==> config.mk <==
export PLATFORM = ihp-sg13g2
export DESIGN_NAME = interleaver_pp
export DESIGN_NICKNAME = d
export VERILOG_FILES = /design/src/rtl/intlv_pkg.sv /design/src/rtl/intlv_addr_gen.sv /design/src/rtl/interleaver_pp.sv
export SDC_FILE = /design/constraint.sdc
export NUM_CORES = 1
export LEC_CHECK = 0
export BUFFER_PORTS_ARGS = -buffer_cell sg13g2_buf_2
export CAP_MARGIN = 20
export CORE_MARGIN = 17
export CORE_UTILIZATION = 30
export CTS_BUF_LIST = sg13g2_buf_4 sg13g2_buf_8 sg13g2_buf_16
export CTS_CLUSTER_SIZE = 7
export DETAILED_ROUTE_END_ITERATION = 10
export GPL_ROUTABILITY_DRIVEN = 0
export GPL_TIMING_DRIVEN = 1
export HOLD_SLACK_MARGIN = 0.15
export SYNTH_ARGS = -nofsm -noshare
export SYNTH_HDL_FRONTEND = slang
export SYNTH_HIERARCHICAL = 1
export SYNTH_SLANG_ARGS = --single-unit
==> constraint.sdc <==
create_clock -name iClk -period 2.7 [get_ports iClk]
set_input_delay 0.135 -clock iClk [delete_from_list [all_inputs] [get_ports iClk]]
set_output_delay 0.135 -clock iClk [all_outputs]
set_load 0.01 [all_outputs]
==> src/rtl/intlv_pkg.sv <==
// Shared definitions for the 802.11a block interleaver: RATE codes, the
// rate -> (N_CBPS, s) tables and the read-side FSM/mode types.
package intlv_pkg;

  localparam int MAX_NCBPS_DEF = 288;

  localparam logic [3:0] RATE_6  = 4'b1101;
  localparam logic [3:0] RATE_9  = 4'b1111;
  localparam logic [3:0] RATE_12 = 4'b0101;
  localparam logic [3:0] RATE_18 = 4'b0111;
  localparam logic [3:0] RATE_24 = 4'b1001;
  localparam logic [3:0] RATE_36 = 4'b1011;
  localparam logic [3:0] RATE_48 = 4'b0001;
  localparam logic [3:0] RATE_54 = 4'b0011;

  typedef enum logic { MODE_INTLV = 1'b0, MODE_DEINTLV = 1'b1 } mode_e;
  typedef enum logic { RD_IDLE = 1'b0, RD_READ = 1'b1 } rd_state_e;

  function automatic logic rate_valid(input logic [3:0] rate);
    case (rate)
      RATE_6, RATE_9, RATE_12, RATE_18,
      RATE_24, RATE_36, RATE_48, RATE_54: return 1'b1;
      default:                            return 1'b0;
    endcase
  endfunction

  function automatic logic [8:0] rate_to_ncbps(input logic [3:0] rate);
    case (rate)
      RATE_6,  RATE_9:  return 9'd48;
      RATE_12, RATE_18: return 9'd96;
      RATE_24, RATE_36: return 9'd192;
      RATE_48, RATE_54: return 9'd288;
      default:          return 9'd0;
    endcase
  endfunction

  // s = max(N_BPSC/2, 1)
  function automatic logic [1:0] rate_to_s(input logic [3:0] rate);
    case (rate)
      RATE_24, RATE_36: return 2'd2;
      RATE_48, RATE_54: return 2'd3;
      default:          return 2'd1;
    endcase
  endfunction

endpackage

==> src/rtl/intlv_addr_gen.sv <==
// Incremental 802.11a permutation address j(k) for k = 0,1,2,...
// Tracks r = k mod 16, c = k div 16, i = (N/16)r + c, plus c mod s and
// r mod s. Since N/16 is a multiple of s, i mod s == c mod s, so
//   j = i - (c mod s) + ((c - r) mod s)
// needs no divider. j holds the address of the current k; a step moves it
// to k+1 on the next edge.
module intlv_addr_gen #(
  parameter int AW = 9
) (
  input  logic          clk,
  input  logic          rst_n,
  input  logic          clr,
  input  logic          step,
  input  logic [4:0]    n16,
  input  logic [1:0]    s,
  output logic [AW-1:0] j
);

  logic [AW-1:0] i_q, i_n, c_q, c_n, j_n;
  logic [3:0]    r_q, r_n;
  logic [1:0]    cm_q, cm_n, rm_q, rm_n, d;

  // next (r, c, i) and the permuted address for k+1
  always_comb begin
    r_n  = r_q + 4'd1;
    c_n  = c_q;
    i_n  = i_q + AW'(n16);
    cm_n = cm_q;
    rm_n = (rm_q + 2'd1 == s) ? 2'd0 : rm_q + 2'd1;
    if (r_q == 4'd15) begin
      c_n  = c_q + AW'(1);
      i_n  = c_q + AW'(1);
      cm_n = (cm_q + 2'd1 == s) ? 2'd0 : cm_q + 2'd1;
      rm_n = 2'd0;
    end
    d   = (cm_n >= rm_n) ? cm_n - rm_n : cm_n + s - rm_n;
    j_n = i_n - AW'(cm_n) + AW'(d);
  end

  // position state and registered address
  always_ff @(posedge clk or negedge rst_n) begin
    if (!rst_n) begin
      i_q <= '0; c_q <= '0; r_q <= '0; cm_q <= '0; rm_q <= '0; j <= '0;
    end else if (clr) begin
      i_q <= '0; c_q <= '0; r_q <= '0; cm_q <= '0; rm_q <= '0; j <= '0;
    end else if (step) begin
      i_q <= i_n; c_q <= c_n; r_q <= r_n; cm_q <= cm_n; rm_q <= rm_n; j <= j_n;
    end
  end

endmodule

==> src/rtl/interleaver_pp.sv <==
// Double-buffered 802.11a interleaver/deinterleaver. One bank fills while
// the other drains; interleave scatters on write and reads in order,
// deinterleave writes in order and gathers on read.
module interleaver_pp
  import intlv_pkg::*;
#(
  parameter int DW        = 1,
  parameter int MAX_NCBPS = MAX_NCBPS_DEF
) (
  input  logic          iClk,
  input  logic          iRst_n,
  input  logic          iRateEN,
  input  logic [3:0]    iRate,
  input  logic          iMode,
  input  logic          iEN,
  input  logic [DW-1:0] iData,
  output logic [DW-1:0] oData,
  output logic          oValid,
  output logic          oLast,
  output logic          oRateErr
);

  localparam int AW = $clog2(MAX_NCBPS + 1);
  localparam int IW = AW + 1;

  // bank 1 occupies the upper MAX_NCBPS entries
  function automatic logic [IW-1:0] idx(input logic bank, input logic [AW-1:0] addr);
    return bank ? IW'(addr) + IW'(MAX_NCBPS) : IW'(addr);
  endfunction

  logic [DW-1:0] mem [2*MAX_NCBPS];

  // write side
  logic [AW-1:0] w_n, we_n, wcnt;
  logic [1:0]    w_s, we_s;
  mode_e         w_mode, we_mode;
  logic          wbank, rate_ok, rate_err, wlast, swap;

  // read side
  rd_state_e     rd_state;
  logic [AW-1:0] r_n, rcnt;
  logic [1:0]    r_s;
  mode_e         r_mode;
  logic          rbank, rd, rlast;

  // shared address generator
  logic          gen_clr, gen_step;
  logic [4:0]    gen_n16;
  logic [1:0]    gen_s;
  logic [AW-1:0] gen_j;

  // output pipeline: [0] address registered, [1] data registered
  logic [1:0]    vld_pipe, lst_pipe;
  logic [IW-1:0] raddr_q;

  // effective write config: a strobe honoured at wcnt=0 applies to this sample
  always_comb begin
    rate_ok  = iRateEN && rate_valid(iRate) && (wcnt == '0);
    rate_err = iRateEN && !rate_ok;
    we_n     = rate_ok ? AW'(rate_to_ncbps(iRate)) : w_n;
    we_s     = rate_ok ? rate_to_s(iRate) : w_s;
    we_mode  = rate_ok ? mode_e'(iMode) : w_mode;
    wlast    = (wcnt == we_n - AW'(1));
    swap     = iEN && wlast;
    rd       = (rd_state == RD_READ);
    rlast    = (rcnt == r_n - AW'(1));
  end

  // the one generator serves whichever side carries the permutation;
  // both sides of a stream are expected to share a mode
  always_comb begin
    if (we_mode == MODE_INTLV) begin
      gen_clr  = swap;
      gen_step = iEN && !wlast;
      gen_n16  = 5'(we_n >> 4);
      gen_s    = we_s;
    end else begin
      gen_clr  = swap || (rd && rlast);
      gen_step = rd && !rlast;
      gen_n16  = 5'(r_n >> 4);
      gen_s    = r_s;
    end
  end

  intlv_addr_gen #(.AW(AW)) u_addr_gen (
    .clk   (iClk),
    .rst_n (iRst_n),
    .clr   (gen_clr),
    .step  (gen_step),
    .n16   (gen_n16),
    .s     (gen_s),
    .j     (gen_j)
  );

  // write counter, bank toggle, configuration latch and error pulse
  always_ff @(posedge iClk or negedge iRst_n) begin
    if (!iRst_n) begin
      w_n      <= AW'(rate_to_ncbps(RATE_6));
      w_s      <= rate_to_s(RATE_6);
      w_mode   <= MODE_INTLV;
      wcnt     <= '0;
      wbank    <= 1'b0;
      oRateErr <= 1'b0;
    end else begin
      w_n      <= we_n;
      w_s      <= we_s;
      w_mode   <= we_mode;
      oRateErr <= rate_err;
      if (iEN) begin
        if (wlast) begin
          wcnt  <= '0;
          wbank <= ~wbank;
        end else begin
          wcnt  <= wcnt + AW'(1);
        end
      end
    end
  end

  // sample store write port
  always_ff @(posedge iClk) begin
    if (iEN) mem[idx(wbank, (we_mode == MODE_INTLV) ? gen_j : wcnt)] <= iData;
  end

  // read FSM: drain a full bank, restarting without a gap on a coincident swap
  always_ff @(posedge iClk or negedge iRst_n) begin
    if (!iRst_n) begin
      rd_state <= RD_IDLE;
      rcnt     <= '0;
      r_n      <= AW'(rate_to_ncbps(RATE_6));
      r_s      <= rate_to_s(RATE_6);
      r_mode   <= MODE_INTLV;
      rbank    <= 1'b0;
    end else begin
      if (rd_state == RD_IDLE) begin
        if (swap) begin
          rd_state <= RD_READ;
          rcnt     <= '0;
        end
      end else if (rlast) begin
        rcnt     <= '0;
        rd_state <= swap ? RD_READ : RD_IDLE;
      end else begin
        rcnt     <= rcnt + AW'(1);
      end
      if (swap) begin
        r_n    <= we_n;
        r_s    <= we_s;
        r_mode <= we_mode;
        rbank  <= wbank;
      end
    end
  end

  // registered read address, registered memory read, valid/last alignment
  always_ff @(posedge iClk or negedge iRst_n) begin
    if (!iRst_n) begin
      vld_pipe <= '0;
      lst_pipe <= '0;
      raddr_q  <= '0;
      oData    <= '0;
    end else begin
      vld_pipe <= {vld_pipe[0], rd};
      lst_pipe <= {lst_pipe[0], rd && rlast};
      raddr_q  <= idx(rbank, (r_mode == MODE_DEINTLV) ? gen_j : rcnt);
      oData    <= vld_pipe[0] ? mem[raddr_q] : '0;
    end
  end

  assign oValid = vld_pipe[1];
  assign oLast  = lst_pipe[1];

endmodule

### Word level (Yosys, flattened, before mapping)

Memories as Yosys holds them, arrays and structs flattened.
Cells that the tools add are included.

| operators by class | value |
|---|---|
| add/sub/neg operators | 16 |
| multiply operators | 0 |
| divide/modulo/power cells | 0 |
| $lt $le $gt $ge | 1 |
| eq/ne operators | 9 |
| shift-type cells | 0 |
| muxes and demuxes | 41 |
| bitwise operators | 1 |
| reduce and logical (&&, ||, !) cells | 19 |

Operators by type and width:

| operator | count |
|---|---|
| $mux W9 | 15 |
| $add A9 B1 Y9 const B | 3 |
| $mux W2 | 11 |
| $add A9 B9 Y10 const B | 2 |
| $mux W10 | 2 |
| $eq A9 B9 Y1 | 2 |
| $sub A9 B1 Y9 const B | 2 |
| $eq A4 B4 Y1 const B | 3 |
| $add A9 B2 Y9 | 1 |
| $add A9 B5 Y9 | 1 |
| $logic_not A9 Y1 | 1 |
| $mux W1 | 9 |
| $sub A9 B2 Y9 | 1 |
| $mux W4 | 2 |
| $logic_and A1 B1 Y1 | 7 |
| $reduce_bool A2 Y1 | 3 |
| $mux W5 | 1 |
| $add A2 B1 Y2 const B | 2 |
| $add A4 B1 Y4 const B | 1 |
| $eq A2 B2 Y1 | 2 |
| $eq A4 B1 Y1 const B | 1 |
| $eq A4 B2 Y1 const B | 1 |
| $pmux W2 S2 | 1 |
| $reduce_and A2 Y1 | 2 |
| other kinds (7) | 11 |

| storage, ports and cells | value |
|---|---|
| register bits after elaboration | 96 |
| latch bits | 0 |
| bits in writable memories | 576 |
| bits in read-only memories | 96 |
| input bits | 10 |
| output and inout bits | 4 |
| logic and storage cells | 112 |
| memories kept | 3 |

Memories:

| name | depth | width | rd ports | clocked after memory_dff | write ports | line | text |
|---|---|---|---|---|---|---|---|
| mem | 576 | 1 | 1 | 0 | 1 | interleaver_pp.sv:31 | `logic [DW-1:0] mem [2*MAX_NCBPS];` |
| (name not given) | 16 | 5 | 1 | 0 | 0 | intlv_pkg.sv:28 | `case (rate)` |
| (name not given) | 16 | 1 | 1 | 0 | 0 | intlv_pkg.sv:20 | `case (rate)` |

### Logic depth before layout (Yosys ltp)

Gate-level depths: netlist (run 1).

| depth | value |
|---|---|
| depth after elaboration | 14 |
| gate-level depth with buffers | 22 |
| gate-level depth less buffers | 16 |

### By module

Netlist (run 1), hierarchy kept.

By module, submodules not included:

| module | times used | cells an instance | area an instance (um2) | seq. area each (um2) |
|---|---|---|---|---|
| interleaver_pp | 1 | 2,844 | 63,111.3 | 31,205.9 |
| intlv_addr_gen | 1 | 345 | 4,787.9 | 1,714.6 |

### Worst setup path after synthesis (run 1)

Ideal clock, no wire load.

| path | value |
|---|---|
| kind | reg-to-reg |
| start | reg wcnt[0] |
| end | reg u_addr_gen.j[7] |
| library setup time | 134 ps |
| data arrival time | 2,619 ps |
| required time | 2,566 ps |
| setup slack | -53 ps |
| cell stages (with the launch flop) | 20 |
| buffers on the path | 5 |
| period minus slack after synthesis | 2,753 ps |
| cell sequence | dfrbpq_1 buf_16 nor4_2 and4_1 buf_8 mux2_2 buf_16 buf_16 buf_8 a21oi_1 nand3_1 a221oi_1 nand3_1 a22oi_1 xnor2_1 a21oi_1 and3_1 a21o_1 a21oi_1 nor4_2 |

| on the way | value |
|---|---|
| elaborated cells between the ends (all ways) | 33 |
| those cells by class | add/sub (7); order compare (1); eq/ne (3); mux (15); reduce/logical (7) |

RTL lines:

| what | line | text |
|---|---|---|
| start: declaration | interleaver_pp.sv:34 | `logic [AW-1:0] w_n, we_n, wcnt;` |
| start signal: assignment | interleaver_pp.sv:114 | `wcnt <= wcnt + AW'(1);` |
| $logic_not A9 Y1 * | interleaver_pp.sv:58 | `rate_ok = iRateEN && rate_valid(iRate) && (wcnt == '0);` |
| $logic_and A1 B1 Y1 * | interleaver_pp.sv:58 |  |
| $mux W9 / $mux W1 (equally long branches) | interleaver_pp.sv:60, interleaver_pp.sv:62 |  |
| $mux W5 * | interleaver_pp.sv:72 | `if (we_mode == MODE_INTLV) begin` |
| via gen_n16[0] | interleaver_pp.sv:48 | `logic [4:0] gen_n16;` |
| $add A9 B5 Y9 * | intlv_addr_gen.sv:27 | `i_n = i_q + AW'(n16);` |
| $mux W9 * | intlv_addr_gen.sv:30 | `if (r_q == 4'd15) begin` |
| $sub A9 B2 Y9 * | intlv_addr_gen.sv:37 | `j_n = i_n - AW'(cm_n) + AW'(d);` |
| $add A9 B2 Y9 * | intlv_addr_gen.sv:37 |  |
| $mux W9 * | intlv_addr_gen.sv:46 | `end else if (step) begin` |
| $mux W9 * | intlv_addr_gen.sv:44 | `end else if (clr) begin` |
| end signal: assignment | intlv_addr_gen.sv:47 | `i_q <= i_n; c_q <= c_n; r_q <= r_n; cm_q <= cm_n; rm_q <= rm_n; j <= j_n;` |
| end: declaration | intlv_addr_gen.sv:16 | `output logic [AW-1:0] j` |

The timed path passes the listed nets; every way through them passes the cells marked *. The select of a mux whose other input is x is not followed.
A chain may end at the register's enable or synchronous reset.

### Final worst setup path (run 1)

| path | value |
|---|---|
| start | reg wcnt[3] |
| end | reg u_addr_gen.j[2] |

Same word-level chain as after synthesis.

==> impl_summary.log, run 1 <==
[metrics] post-detail-place hpwl: 97.3 mm
[metrics] total number of tap cells: 0
[metrics] number of I/O pins: 14
[metrics] cell types with the highest counts after synthesis: dfrbpq_1, mux2_1, nor2_1
[metrics] Placed Cells incl. Taps: 3,909
[metrics] first-pass GRT wire length: approximately 190 mm
[metrics] leading post-synthesis cells by cell area: dfrbpq_1, mux2_1, mux4_1
[metrics] number of inserted diodes: 0
[metrics] post-route cell area: around 77,000 sq um
[metrics] outcome: finished, violations left
[metrics] cell-internal power: 20.5 mW
[metrics] startpoint-to-endpoint class of the critical path: flip-flop to flip-flop
[metrics] total global-route track usage: 6.40%
[metrics] number of violations reported at the end of detailed-routing iteration 0: between 1k and 1.5k
[metrics] post-synthesis average cell area: 21.3 sq um
[metrics] part of the total power dissipated in combinational logic: about 6%
[metrics] setup slack on the worst flop-to-flop path: 0.005 ns
[metrics] Cell Area, Placed: 71,700 sq um
[metrics] residual antenna-violating net count after detailed routing: 0
[metrics] master cell of the clock root buffer: buf_16
[metrics] post-DR vias/cell: between 6 and 7
[metrics] Final Skew: 0.0109 ns
[metrics] setup repair after global routing missed its margin: true
[metrics] required time of the critical path: just under 3 ns
[metrics] routed wire length per instance: 32.0 um
[metrics] reported leakage power: around 9600 nW
[metrics] worst voltage drop across the vdd grid: 0.00513 V
[metrics] Sink Count: around 670
[metrics] Power Total: 24.7 mW
[metrics] total via count in the routed design: 24.5k
[metrics] fmax: ~370 MHz
[metrics] cell area power density: 319 nW/um^2
[metrics] largest net degree at the start of global routing: 17
[metrics] final-report hold violation count: 0
[metrics] Synth Cell Area: 67,900 sq um
[metrics] minimum period implied by the final worst setup slack: 2.69 ns
[metrics] later-pin clock latency in the skew report: 0.35 ns
[metrics] Reg clk slew, reported paths: 0.02 ns
[metrics] highest fanout seen on the critical path: 8
[metrics] measured slew at the worst slew-check pin: 0.541 ns
[metrics] number of max-fanout violations in the final report: 1
[metrics] CTS HTree Levels: 4
[metrics] worst max-slew margin expressed relative to the limit: 78.4%
[metrics] part of the Yosys area used for sequential elements: 48.5%
[metrics] Setup violations, final: 0
[metrics] initial antenna violation count: 2
[metrics] gate count of the mapped netlist: 3,189
[metrics] Die Wd: 510 um
[metrics] maximum clock insertion buffer count: 3
[metrics] area share of the leading cell type in the synthesized netlist: 48.5%
[metrics] DR DRC count: 0
[metrics] Setup TNS: 0 ns
[metrics] TritonCTS Buffers: 113
[metrics] count of different cell masters after synthesis: 41
[metrics] vias in the first global route: between 20k and 30k
[metrics] ys flop type: dfrbpq_1
[metrics] share of the core filled with cells: between 30% and 40%
[metrics] max-capacitance violation count: 0
[metrics] sum of routed wire length over all layers: 130 mm
[metrics] warning count from the yosys run: 4
[metrics] post-route non-filler standard cell count: 4,066
[metrics] total gr overflow: 0
[metrics] area delta synth->final: 14.1%
[metrics] layout cell share with drive strength beyond 1: 12.5%
[metrics] die footprint: 260,000 sq um
[metrics] type of the most critical hold path: flip-flop to flip-flop
[metrics] worst path arrival time: 2.91 ns
[metrics] count of input and output buffers: 12
[metrics] max-slew violations: 0
[metrics] detailed-routing iteration count for the pre-antenna-repair pass: 5
[metrics] violations in the final reports: max-fanout violations
[metrics] TritonCTS clock tree: built
[metrics] cell taking the most area after synthesis: dfrbpq_1
[metrics] net switching fraction of the power: 16.8%
[metrics] most common cell in the netlist: dfrbpq_1
[metrics] synthesized flop and latch total: 672
[metrics] switching power: 4.14 mW
[metrics] ratio of final minimum period to clock period: 99.8%
[metrics] final net count: 4,078
[metrics] number of rows in the core area: 125
[metrics] core outline area: 225,000 sq um
[metrics] clock network fraction of total power: a little under two fifths
[metrics] Initial Util: between 30% and 40%
[metrics] sequential power share: 56.7%
[metrics] floorplan die height: approximately 510 um
[metrics] endpoint type of the worst setup path: flip-flop
[metrics] startpoint kind of the worst setup timing path: flip-flop
## critical path: stages, from the launching register on
cell and delay, ns:
dfrbpq_2 0.18, nor4_2 0.23, and4_1 0.22, mux2_2 0.26, buf_2 0.11, buf_2 0.09, a21oi_2 0.09, buf_2 0.09
xnor2_1 0.07, xnor2_1 0.11, o21ai_1 0.21, or2_1 0.17, nor2_1 0.05, or4_1 0.30, buf_1 0.10, o21ai_1 0.09
a21oi_1 0.09, nor3_1 0.09
## power groups by stage
stage	registers (mW)	clock network, mW	logic (mW)
4_1_cts	14.0	9.25	1.48
6_report	14.0	9.18	1.51
3_5_place_dp	14.1	0	1.46
2_1_floorplan	14.0	0	1.37
3_3_place_gp	14.1	0	1.45
5_1_grt	14.0	9.63	1.65
## sequential cells by signal (all words and copies together), names as in the netlist
register         flops
u_addr_gen/r_q       4
u_addr_gen/c_q       9
raddr_q             10
u_addr_gen/rm_q      2
r_mode               1
r_n                  9
wbank                1
u_addr_gen/cm_q      2
oData                1
lst_pipe             2
w_n                  9
mem                576
rcnt                 9
w_s                  2
u_addr_gen/j         9
vld_pipe             2
rbank                1
r_s                  2
wcnt                 9
w_mode               1
rd                   1
oRateErr             1
u_addr_gen/i_q       9
## cell usage in the layout (no fill, tap or decap), types with 16 or more instances in the layout
| master | Yosys | final |
|---|---|---|
| xor2_1 | 32 | 32 |
| nand2b_1 | 34 | 34 |
| mux2_1 | 643 | 641 |
| buf_1 | 147 | 394 |
| inv_1 | 33 | 33 |
| xnor2_1 | 39 | 39 |
| nor3_1 | 55 | 50 |
| buf_4 | 80 | 32 |
| nand2_2 | 11 | 22 |
| nor2b_1 | 139 | 139 |
| buf_2 | 83 | 104 |
| nand3_1 | 52 | 52 |
| a21oi_1 | 60 | 50 |
| tiehi | 1 | 576 |
| nand4_1 | 19 | 19 |
| nor2_2 | 153 | 156 |
| nor2b_2 | 23 | 23 |
| o21ai_1 | 57 | 57 |
| dfrbpq_1 | 672 | 671 |
| a21oi_2 | 6 | 16 |
| nor2_1 | 325 | 322 |
| buf_16 | 19 | 113 |
| a22oi_1 | 29 | 29 |
| buf_8 | 34 | 16 |
| nand2_1 | 139 | 128 |
| mux4_1 | 160 | 160 |
| and2_1 | 50 | 49 |
## final cells by class
type	count	area, sq um
Clock buffer	113	5130
Fill cell	13936	147000
Inverter	35	198
Multi-Input combinational cell	2118	30300
Sequential cell	672	32900
Tie cell	576	4180
Timing Repair Buffer	552	4740
## through the flow
step                      setup WS (ns)  hold WS [ns]
after floorplan                 0.00617         0.184
after global placement          -0.0176         0.220
after detailed placement        -0.0954         0.223
after CTS                       0.00659         0.208
after global routing             -0.147         0.196
final                           0.00546         0.214
## cell families (layout without fill, tap and decap cells)
family	Yosys count	in the layout	synth area share, %
AND/OR/NAND/NOR	1061	1061	13.9
buffers and inverters	398	700	7.13
other	1	576	0.0107
flip-flops	672	672	48.5
XOR/XNOR	71	71	1.52
multiplexers	806	806	26.2
AO/OA/AOI/OAI	180	180	2.72
## worst paths after layout
path | endpoint | cells past startpoint | from
max in group asynchronous | u_addr_gen/r_q[0] | 5 | iRst_n
worst min-delay path | lst_pipe[1] | 0 | lst_pipe[0]
worst min register to register | lst_pipe[1] | 0 | lst_pipe[0]
worst max register to register | u_addr_gen/j[2] | 17 | wcnt[3]
worst max-delay path | u_addr_gen/j[2] | 17 | wcnt[3]
min in group asynchronous | lst_pipe[1] | 2 | iRst_n
## what timing repair did
action	4_1_cts	5_1_grt
resized for setup	2	62
pin swaps	5	42
setup buffers	5	33
endpoints found under the setup margin	28	314
endpoints found under the hold margin	18	0
hold buffers	6	0
cloned	0	0
## routing by layer
metal / global-route usage, % / up-vias / wire length [um]
Metal2: 15.0 / 11270 / 67300
Metal5: 0 / - / 0
Metal3: 11.0 / 321 / 60500
Metal4: 0.00793 / 0 / 2220
Metal1: - / 12891 / -
(Power assumes the default switching activity.)
==> inputs of run 2 (changes only) <==
- ABC_CLOCK_PERIOD_IN_PS: unset -> 2700
- CORE_UTILIZATION: 30 -> 45
==> impl_summary.log, run 2 (same netlist as run 1, synthesis figures left out) <==
[metrics] outcome: finished, violations left
[metrics] violations in the final reports: max-fanout violations
[metrics] cell-internal power: 20.5 mW (about the same)
[metrics] net switching fraction of the power: 16.7% (-0.092 points)
[metrics] Power Total: 24.6 mW (-0.19%)
[metrics] max-capacitance violation count: 0 (unchanged)
[metrics] endpoint type of the worst setup path: flip-flop
[metrics] worst flop-to-flop path startpoint: wcnt[3]
[metrics] CP cell instances: nor4_2 -> and4_1 -> mux2_2 -> buf_1 -> inv_2 -> and2_1 -> a21oi_2 -> buf_8 -> buf_2 -> a21oi_2 -> o21ai_1 -> nor2_2 -> or3_1 -> and2_2 -> nor3_1 -> or4_1 -> buf_8 -> or2_1 -> and3_1 -> nor4_2
[metrics] residual antenna-violating net count after detailed routing: 0 (unchanged)
[metrics] Placed Cells incl. Taps: 3,903 (-0.15%)
[metrics] worst path arrival time: 2.88 ns (-0.03 ns)
[metrics] number of violations reported at the end of detailed-routing iteration 0: 1,115 (-0.54%)
[metrics] number of rows in the core area: 102 (-18%)
[metrics] Sink Count: 672 (unchanged)
[metrics] total global-route track usage: 9.15% (+2.7 points)
[metrics] clock network fraction of total power: 37.2% (about the same)
[metrics] Initial Util: 45.4% (+15 points)
[metrics] Reg clk slew, reported paths: 0.03 ns (about the same)
[metrics] Setup TNS: 0 ns (unchanged)
[metrics] Setup violations, final: 0 (unchanged)
[metrics] initial antenna violation count: 1 (-1)
[metrics] startpoint kind of the worst setup timing path: flip-flop
[metrics] cell area power density: 319 nW/um^2 (+0.11%)
[metrics] post-route non-filler standard cell count: 4,043 (-0.57%)
[metrics] worst voltage drop across the vdd grid: 0.00790 V (+54%)
[metrics] sequential power share: 56.8% (about the same)
[metrics] die footprint: 178,000 sq um (-31%)
[metrics] sum of buffers and inverters on the critical path: 5 (+1)
[metrics] startpoint-to-endpoint class of the critical path: flip-flop to flip-flop
[metrics] Slowest cell on crit path: or4_1
[metrics] TritonCTS clock tree: built
[metrics] flip-flop count of the largest register, all copies and words added: 576 (unchanged)
[metrics] minimum period implied by the final worst setup slack: 2.67 ns (-0.0222 ns)
[metrics] setup slack on the worst flop-to-flop path: 0.03 ns (+0.02 ns)
[metrics] DR DRC count: 0 (unchanged)
[metrics] GR Layer Usage Metal3: 15.7% (+4.8 points)
[metrics] maximum clock insertion buffer count: 3 (unchanged)
[metrics] reported leakage power: 4990 nW (-48%)
[metrics] Die Wd: 422 um (-17%)
[metrics] master cell of the clock root buffer: buf_16
[metrics] part of the total power dissipated in combinational logic: 6.0% (about the same)
[metrics] Min-Delay Endpoint: lst_pipe[1]
[metrics] core outline area: 150,000 sq um (-33%)
[metrics] GR Layer Usage Metal4: 0% (-0.0079 points)
[metrics] RR Endpoint: u_addr_gen/j[7]
[metrics] detailed-routing iteration count for the pre-antenna-repair pass: 7 (+2)
[metrics] layout cell share with drive strength beyond 1: 12.3% (-0.13 points)
[metrics] ratio of final minimum period to clock period: 99.0% (-0.82 points)
[metrics] start point of the worst min-delay path: lst_pipe[0]
[metrics] hold-critical path depth: 0 (unchanged)
[metrics] worst max-slew margin expressed relative to the limit: 80.9% (+2.4 points)
[metrics] dominant delay contributor by cell family on the critical path: simple AND/OR/NAND/NOR gates
[metrics] sum of routed wire length over all layers: 127 mm (-2.5%)
[metrics] vias in the first global route: 25.5k (-2.7%)
[metrics] GR Layer Usage Metal2: 21.3% (+6.3 points)
[metrics] global-route layer with the greatest usage: Metal2
[metrics] measured slew at the worst slew-check pin: 0.480 ns (-0.0613 ns)
[metrics] TritonCTS Buffers: 113 (unchanged)
[metrics] floorplan die height: 422 um (-17%)
[metrics] final-report hold violation count: 0 (unchanged)
[metrics] total number of tap cells: 0 (unchanged)
[metrics] max-slew violations: 0 (unchanged)
[metrics] highest-count cells in the layout ignoring fill and taps: dfrbpq_1, mux2_1, tiehi, buf_1, nor2_1
[metrics] area of the multi-input gates: 30,300 sq um (-0.10%)
[metrics] later-pin clock latency in the skew report: 0.35 ns (about the same)
[metrics] first-pass GRT wire length: 190 mm (-2.6%)
[metrics] largest net degree at the start of global routing: 17 (unchanged)
[metrics] count of input and output buffers: 12 (unchanged)
[metrics] setup repair after global routing missed its margin: true
[metrics] area delta synth->final: 13.7%
[metrics] type of the most critical hold path: flip-flop to flip-flop
[metrics] number of cells on the worst reg-to-reg path: 20 (+3)
[metrics] commonest non-fill, non-tap cell in the layout: dfrbpq_1
[metrics] total gr overflow: 0 (unchanged)
[metrics] number of I/O pins: 14 (unchanged)
[metrics] final net count: 4,055 (-0.56%)
[metrics] Reg with most FFs: mem
[metrics] number of max-fanout violations in the final report: 1 (unchanged)
[metrics] post-detail-place hpwl: 95.0 mm (-2.4%)
[metrics] registers with the most flip-flops: mem: 576 flops, raddr_q: 10 flops
[metrics] share of the core filled with cells: 51.6% (+17 points)
[metrics] Final Skew: 0.0184 ns (+0.00756 ns)
[metrics] highest fanout seen on the critical path: 8 (unchanged)
[metrics] Filler cells: 8,006 (-43%)
[metrics] required time of the critical path: 2.91 ns (about the same)
[metrics] CTS HTree Levels: 4 (unchanged)
[metrics] total via count in the routed design: 23.9k (-2.3%)
[metrics] worst stage delay on the critical path: 0.25 ns (-0.05 ns)
[metrics] switching power: 4.11 mW (-0.73%)
[metrics] fmax: 374 MHz (+0.83%)
[metrics] sequential cell area: 32,900 sq um (unchanged)
[metrics] post-DR vias/cell: 5.92 (-1.7%)
[metrics] number of inserted diodes: 0 (unchanged)
[metrics] routed wire length per instance: 31.4 um (-1.9%)
-- run 2: worst max-delay path by stage --
stage	from	end	cells after the start
floorplan	wcnt[0]	u_addr_gen/j[8]	19
global placement	wcnt[0]	mem[205]	12
detailed placement	wcnt[0]	mem[557]	12
CTS	wcnt[0]	mem[92]	14
global route	wcnt[3]	u_addr_gen/j[8]	19
finish	wcnt[3]	u_addr_gen/j[7]	20
-- run 2: through the flow --
stage                     hold WS, ns  worst slack [ns]  instance area (sq um)
final                           0.204            0.0276                  77200
after global routing            0.217            -0.144                  77200
after CTS                       0.153        0.00000822                  77000
after detailed placement        0.192           -0.0882                  71700
after global placement          0.202           -0.0609                  71700
after floorplan                 0.184           0.00617                  72100
-- run 2: power groups by stage --
stage,clock (mW),combinational (mW),sequential [mW]
5_1_grt,9.60,1.61,14.0
3_5_place_dp,0,1.44,14.1
6_report,9.17,1.48,14.0
4_1_cts,9.24,1.46,14.0
3_3_place_gp,0,1.43,14.1
2_1_floorplan,0,1.37,14.0
-- run 2: routing by layer --
metal	up-vias	routed length, um
Metal1	12855	-
Metal4	0	1900
Metal5	-	0
Metal2	10780	65800
Metal3	295	59100
-- run 2: cell type report --
| class | count | share of cell area, % |
|---|---|---|
| multi-input cells | 2118 | 39.2 |
| repair buffers | 529 | 5.88 |
| clock buffers | 113 | 6.64 |
| inverters | 35 | 0.258 |
| flip-flops and latches | 672 | 42.6 |
| tie cells | 576 | 5.41 |
-- run 2: what timing repair did --
action                     4_1_cts  5_1_grt
pin swaps                        1       29
hold endpoints to repair        24        0
resized for setup                8       37
hold buffers                     8        0
setup buffers                    1       18
setup endpoints to repair       57      281
==> inputs of run 3 (changes only) <==
- CORE_UTILIZATION: 45 -> 35
- CTS_BUF_LIST: sg13g2_buf_4 sg13g2_buf_8 sg13g2_buf_16 -> sg13g2_buf_4 sg13g2_buf_8
==> impl_summary.log, run 3 (same netlist as run 1, synthesis figures left out) <==
[metrics] outcome: finished, violations left
[metrics] violations in the final reports: max-fanout violations
[metrics] layout cell share with drive strength beyond 1: 12.5% (+0.19 points)
[metrics] detailed-routing iteration count for the pre-antenna-repair pass: 5 (-2)
[metrics] final-report hold violation count: 0 (unchanged)
[metrics] startpoint-to-endpoint class of the critical path: flip-flop to flip-flop
[metrics] die footprint: 225,000 sq um (+26%)
[metrics] worst voltage drop across the vdd grid: 0.00523 V (-34%)
[metrics] post-route non-filler standard cell count: 4,069 (+0.64%)
[metrics] total number of tap cells: 0 (unchanged)
[metrics] minimum period implied by the final worst setup slack: 2.63 ns (-0.0391 ns)
[metrics] CTS HTree Levels: 4 (unchanged)
[metrics] number of rows in the core area: 116 (+14%)
[metrics] endpoint type of the worst setup path: flip-flop
[metrics] number of max-fanout violations in the final report: 1 (unchanged)
[metrics] DR DRC count: 0 (unchanged)
[metrics] type of the most critical hold path: flip-flop to flip-flop
[metrics] post-route cell area: 75,000 sq um (-2.9%)
[metrics] reported leakage power: 7760 nW (+55%)
[metrics] Placed Cells incl. Taps: 3,909 (+0.15%)
[metrics] Routed Metal4 length: 2.28 mm (+20%)
[metrics] Reg with most FFs: mem
[metrics] total global-route track usage: 7.37% (-1.8 points)
[metrics] worst max-slew margin expressed relative to the limit: 82.1% (+1.2 points)
[metrics] fmax: 380 MHz (+1.5%)
[metrics] core outline area: 193,000 sq um (+29%)
[metrics] Reg clk slew, reported paths: 0.03 ns (about the same)
[metrics] area delta synth->final: 10.4%
[metrics] largest net degree at the start of global routing: 17 (unchanged)
[metrics] total via count in the routed design: 24.4k (+2.0%)
[metrics] setup slack on the worst flop-to-flop path: 0.07 ns (+0.04 ns)
[metrics] highest fanout seen on the critical path: 6 (-2)
[metrics] Min-Delay Endpoint: lst_pipe[1]
[metrics] vias in the first global route: 26.0k (+2.0%)
[metrics] worst flop-to-flop path startpoint: wcnt[3]
[metrics] max-slew violations: 0 (unchanged)
[metrics] hold-critical path depth: 0 (unchanged)
[metrics] Sink Count: 672 (unchanged)
[metrics] max-capacitance violation count: 0 (unchanged)
[metrics] count of input and output buffers: 12 (unchanged)
[metrics] later-pin clock latency in the skew report: 0.40 ns (+0.05 ns)
[metrics] RR Endpoint: u_addr_gen/j[8]
[metrics] number of inserted diodes: 0 (unchanged)
[metrics] commonest non-fill, non-tap cell in the layout: dfrbpq_1
[metrics] required time of the critical path: 2.98 ns (+0.07 ns)
[metrics] total gr overflow: 0 (unchanged)
[metrics] ratio of final minimum period to clock period: 97.5% (-1.4 points)
[metrics] highest-count cells in the layout ignoring fill and taps: dfrbpq_1, mux2_1, tiehi, buf_1, nor2_1
[metrics] setup repair after global routing missed its margin: true
[metrics] floorplan die height: 474 um (+12%)
[metrics] startpoint kind of the worst setup timing path: flip-flop
[metrics] number of I/O pins: 14 (unchanged)
[metrics] TritonCTS clock tree: built
[metrics] Filler cells: 11.7k (+46%)
[metrics] Metal3 Wirelength: 59.5 mm (+0.69%)
[metrics] initial antenna violation count: 2 (+1)
[metrics] first-pass GRT wire length: 194 mm (+2.3%)
[metrics] start point of the worst min-delay path: lst_pipe[0]
[metrics] TritonCTS Buffers: 113 (unchanged)
[metrics] Die Wd: 474 um (+12%)
[metrics] wire length the detailed router placed on Metal2: 67.4 mm (+2.5%)
[metrics] flip-flop count of the largest register, all copies and words added: 576 (unchanged)
[metrics] sum of routed wire length over all layers: 129 mm (+1.9%)
[metrics] post-DR vias/cell: 6.00 (+1.4%)
[metrics] master cell of the clock root buffer: buf_8
[metrics] residual antenna-violating net count after detailed routing: 0 (unchanged)
[metrics] measured slew at the worst slew-check pin: 0.449 ns (-0.0310 ns)
[metrics] maximum clock insertion buffer count: 3 (unchanged)
[metrics] number of violations reported at the end of detailed-routing iteration 0: 1,158 (+3.9%)
[metrics] Initial Util: 35.2% (-10 points)
[metrics] final net count: 4,081 (+0.64%)
[metrics] number of cells on the worst reg-to-reg path: 17 (-15%)
[metrics] worst path arrival time: 2.91 ns (+0.03 ns)
[metrics] Cell Area, Placed: 71,700 sq um (about the same)
[metrics] routed wire length per instance: 31.8 um (+1.3%)
[metrics] cell area power density: 282 nW/um^2 (-12%)
[metrics] post-detail-place hpwl: 96.6 mm (+1.7%)
[metrics] registers with the most flip-flops: mem: 576 flops, raddr_q: 10 flops
[metrics] Final Skew: 0.0168 ns (-0.00167 ns)
[metrics] Power Total: 21.1 mW (-14%)
[metrics] Setup violations, final: 0 (unchanged)
-- run 3: cell count changes in the layout (fill, tap and decap cells not counted), moves of 5 or more --
cell,before,now
buf_1,374,392
buf_8,12,127
buf_4,34,29
buf_16,113,0
buf_2,101,113
-- run 3: final cells by class --
| type | count | area (sq um) | share of cell area [%] |
|---|---|---|---|
| sequential | 672 | 32900 | 43.9 |
| multi-input combinational | 2118 | 30300 | 40.4 |
| timing repair buffer | 555 | 4740 | 6.32 |
| tie | 576 | 4180 | 5.58 |
| clock buffer | 113 | 2670 | 3.56 |
| inverter | 35 | 194 | 0.259 |
-- run 3: worst max-delay path by stage --
stage / startpoint / endpoint / slack (ns) / cells after the start
floorplan: wcnt[0] / u_addr_gen/j[8] / 0.006 / 19
global placement: wcnt[0] / mem[4] / -0.04 / 12
detailed placement: iRateEN / mem[4] / -0.14 / 13
CTS: wcnt[2] / mem[136] / -0.05 / 12
global route: wcnt[0] / u_addr_gen/j[8] / -0.1 / 17
finish: wcnt[3] / u_addr_gen/j[8] / 0.07 / 17
-- run 3: repair_timing --
| action | 4_1_cts | 5_1_grt |
|---|---|---|
| gates cloned | 0 | 0 |
| resized for setup | 3 | 51 |
| pin swaps | 3 | 30 |
| setup buffers | 6 | 34 |
| endpoints found under the setup margin | 45 | 397 |
| hold endpoints to repair | 43 | 0 |
| hold buffers | 7 | 0 |
-- run 3: metal layers --
layer | share of wire, % | global-route usage [%]
Metal5 | 0.010 | 0
Metal4 | 1.8 | 0.0460
Metal3 | 46 | 12.5
Metal2 | 52 | 17.4
-- run 3: metrics by stage --
stage          setup slack (ns)  hold slack [ns]  util, %  setup TNS, ns
3_5_place_dp             -0.138            0.202     37.1          -1.29
2_1_floorplan           0.00617            0.184        -              0
4_1_cts                 -0.0517            0.182     38.6         -0.554
5_1_grt                 -0.0996            0.165     38.8         -0.332
6_report                 0.0667            0.199     38.8              0
3_3_place_gp            -0.0403            0.188     37.1         -0.264
-- run 3: worst max-delay path: stages, from the launching register on --
cell and delay [ns]:
dfrbpq_2 0.19, nor4_2 0.16, and4_2 0.24, mux2_2 0.23
buf_2 0.10, buf_8 0.08, a21oi_2 0.07, nand3_1 0.10
a221oi_1 0.22, nand3_1 0.21, a221oi_1 0.19, buf_2 0.13
xor2_1 0.13, a21oi_2 0.11, nor2_2 0.06, nand3_1 0.12
a21o_1 0.15, nand3_1 0.04
-- run 3: power breakdown --
group,internal (mW),switching (mW),total [mW]
clock,3.07,2.58,5.65
sequential,13.8,0.109,14.0
combinational,0.575,0.934,1.51
total,17.5,3.62,21.1
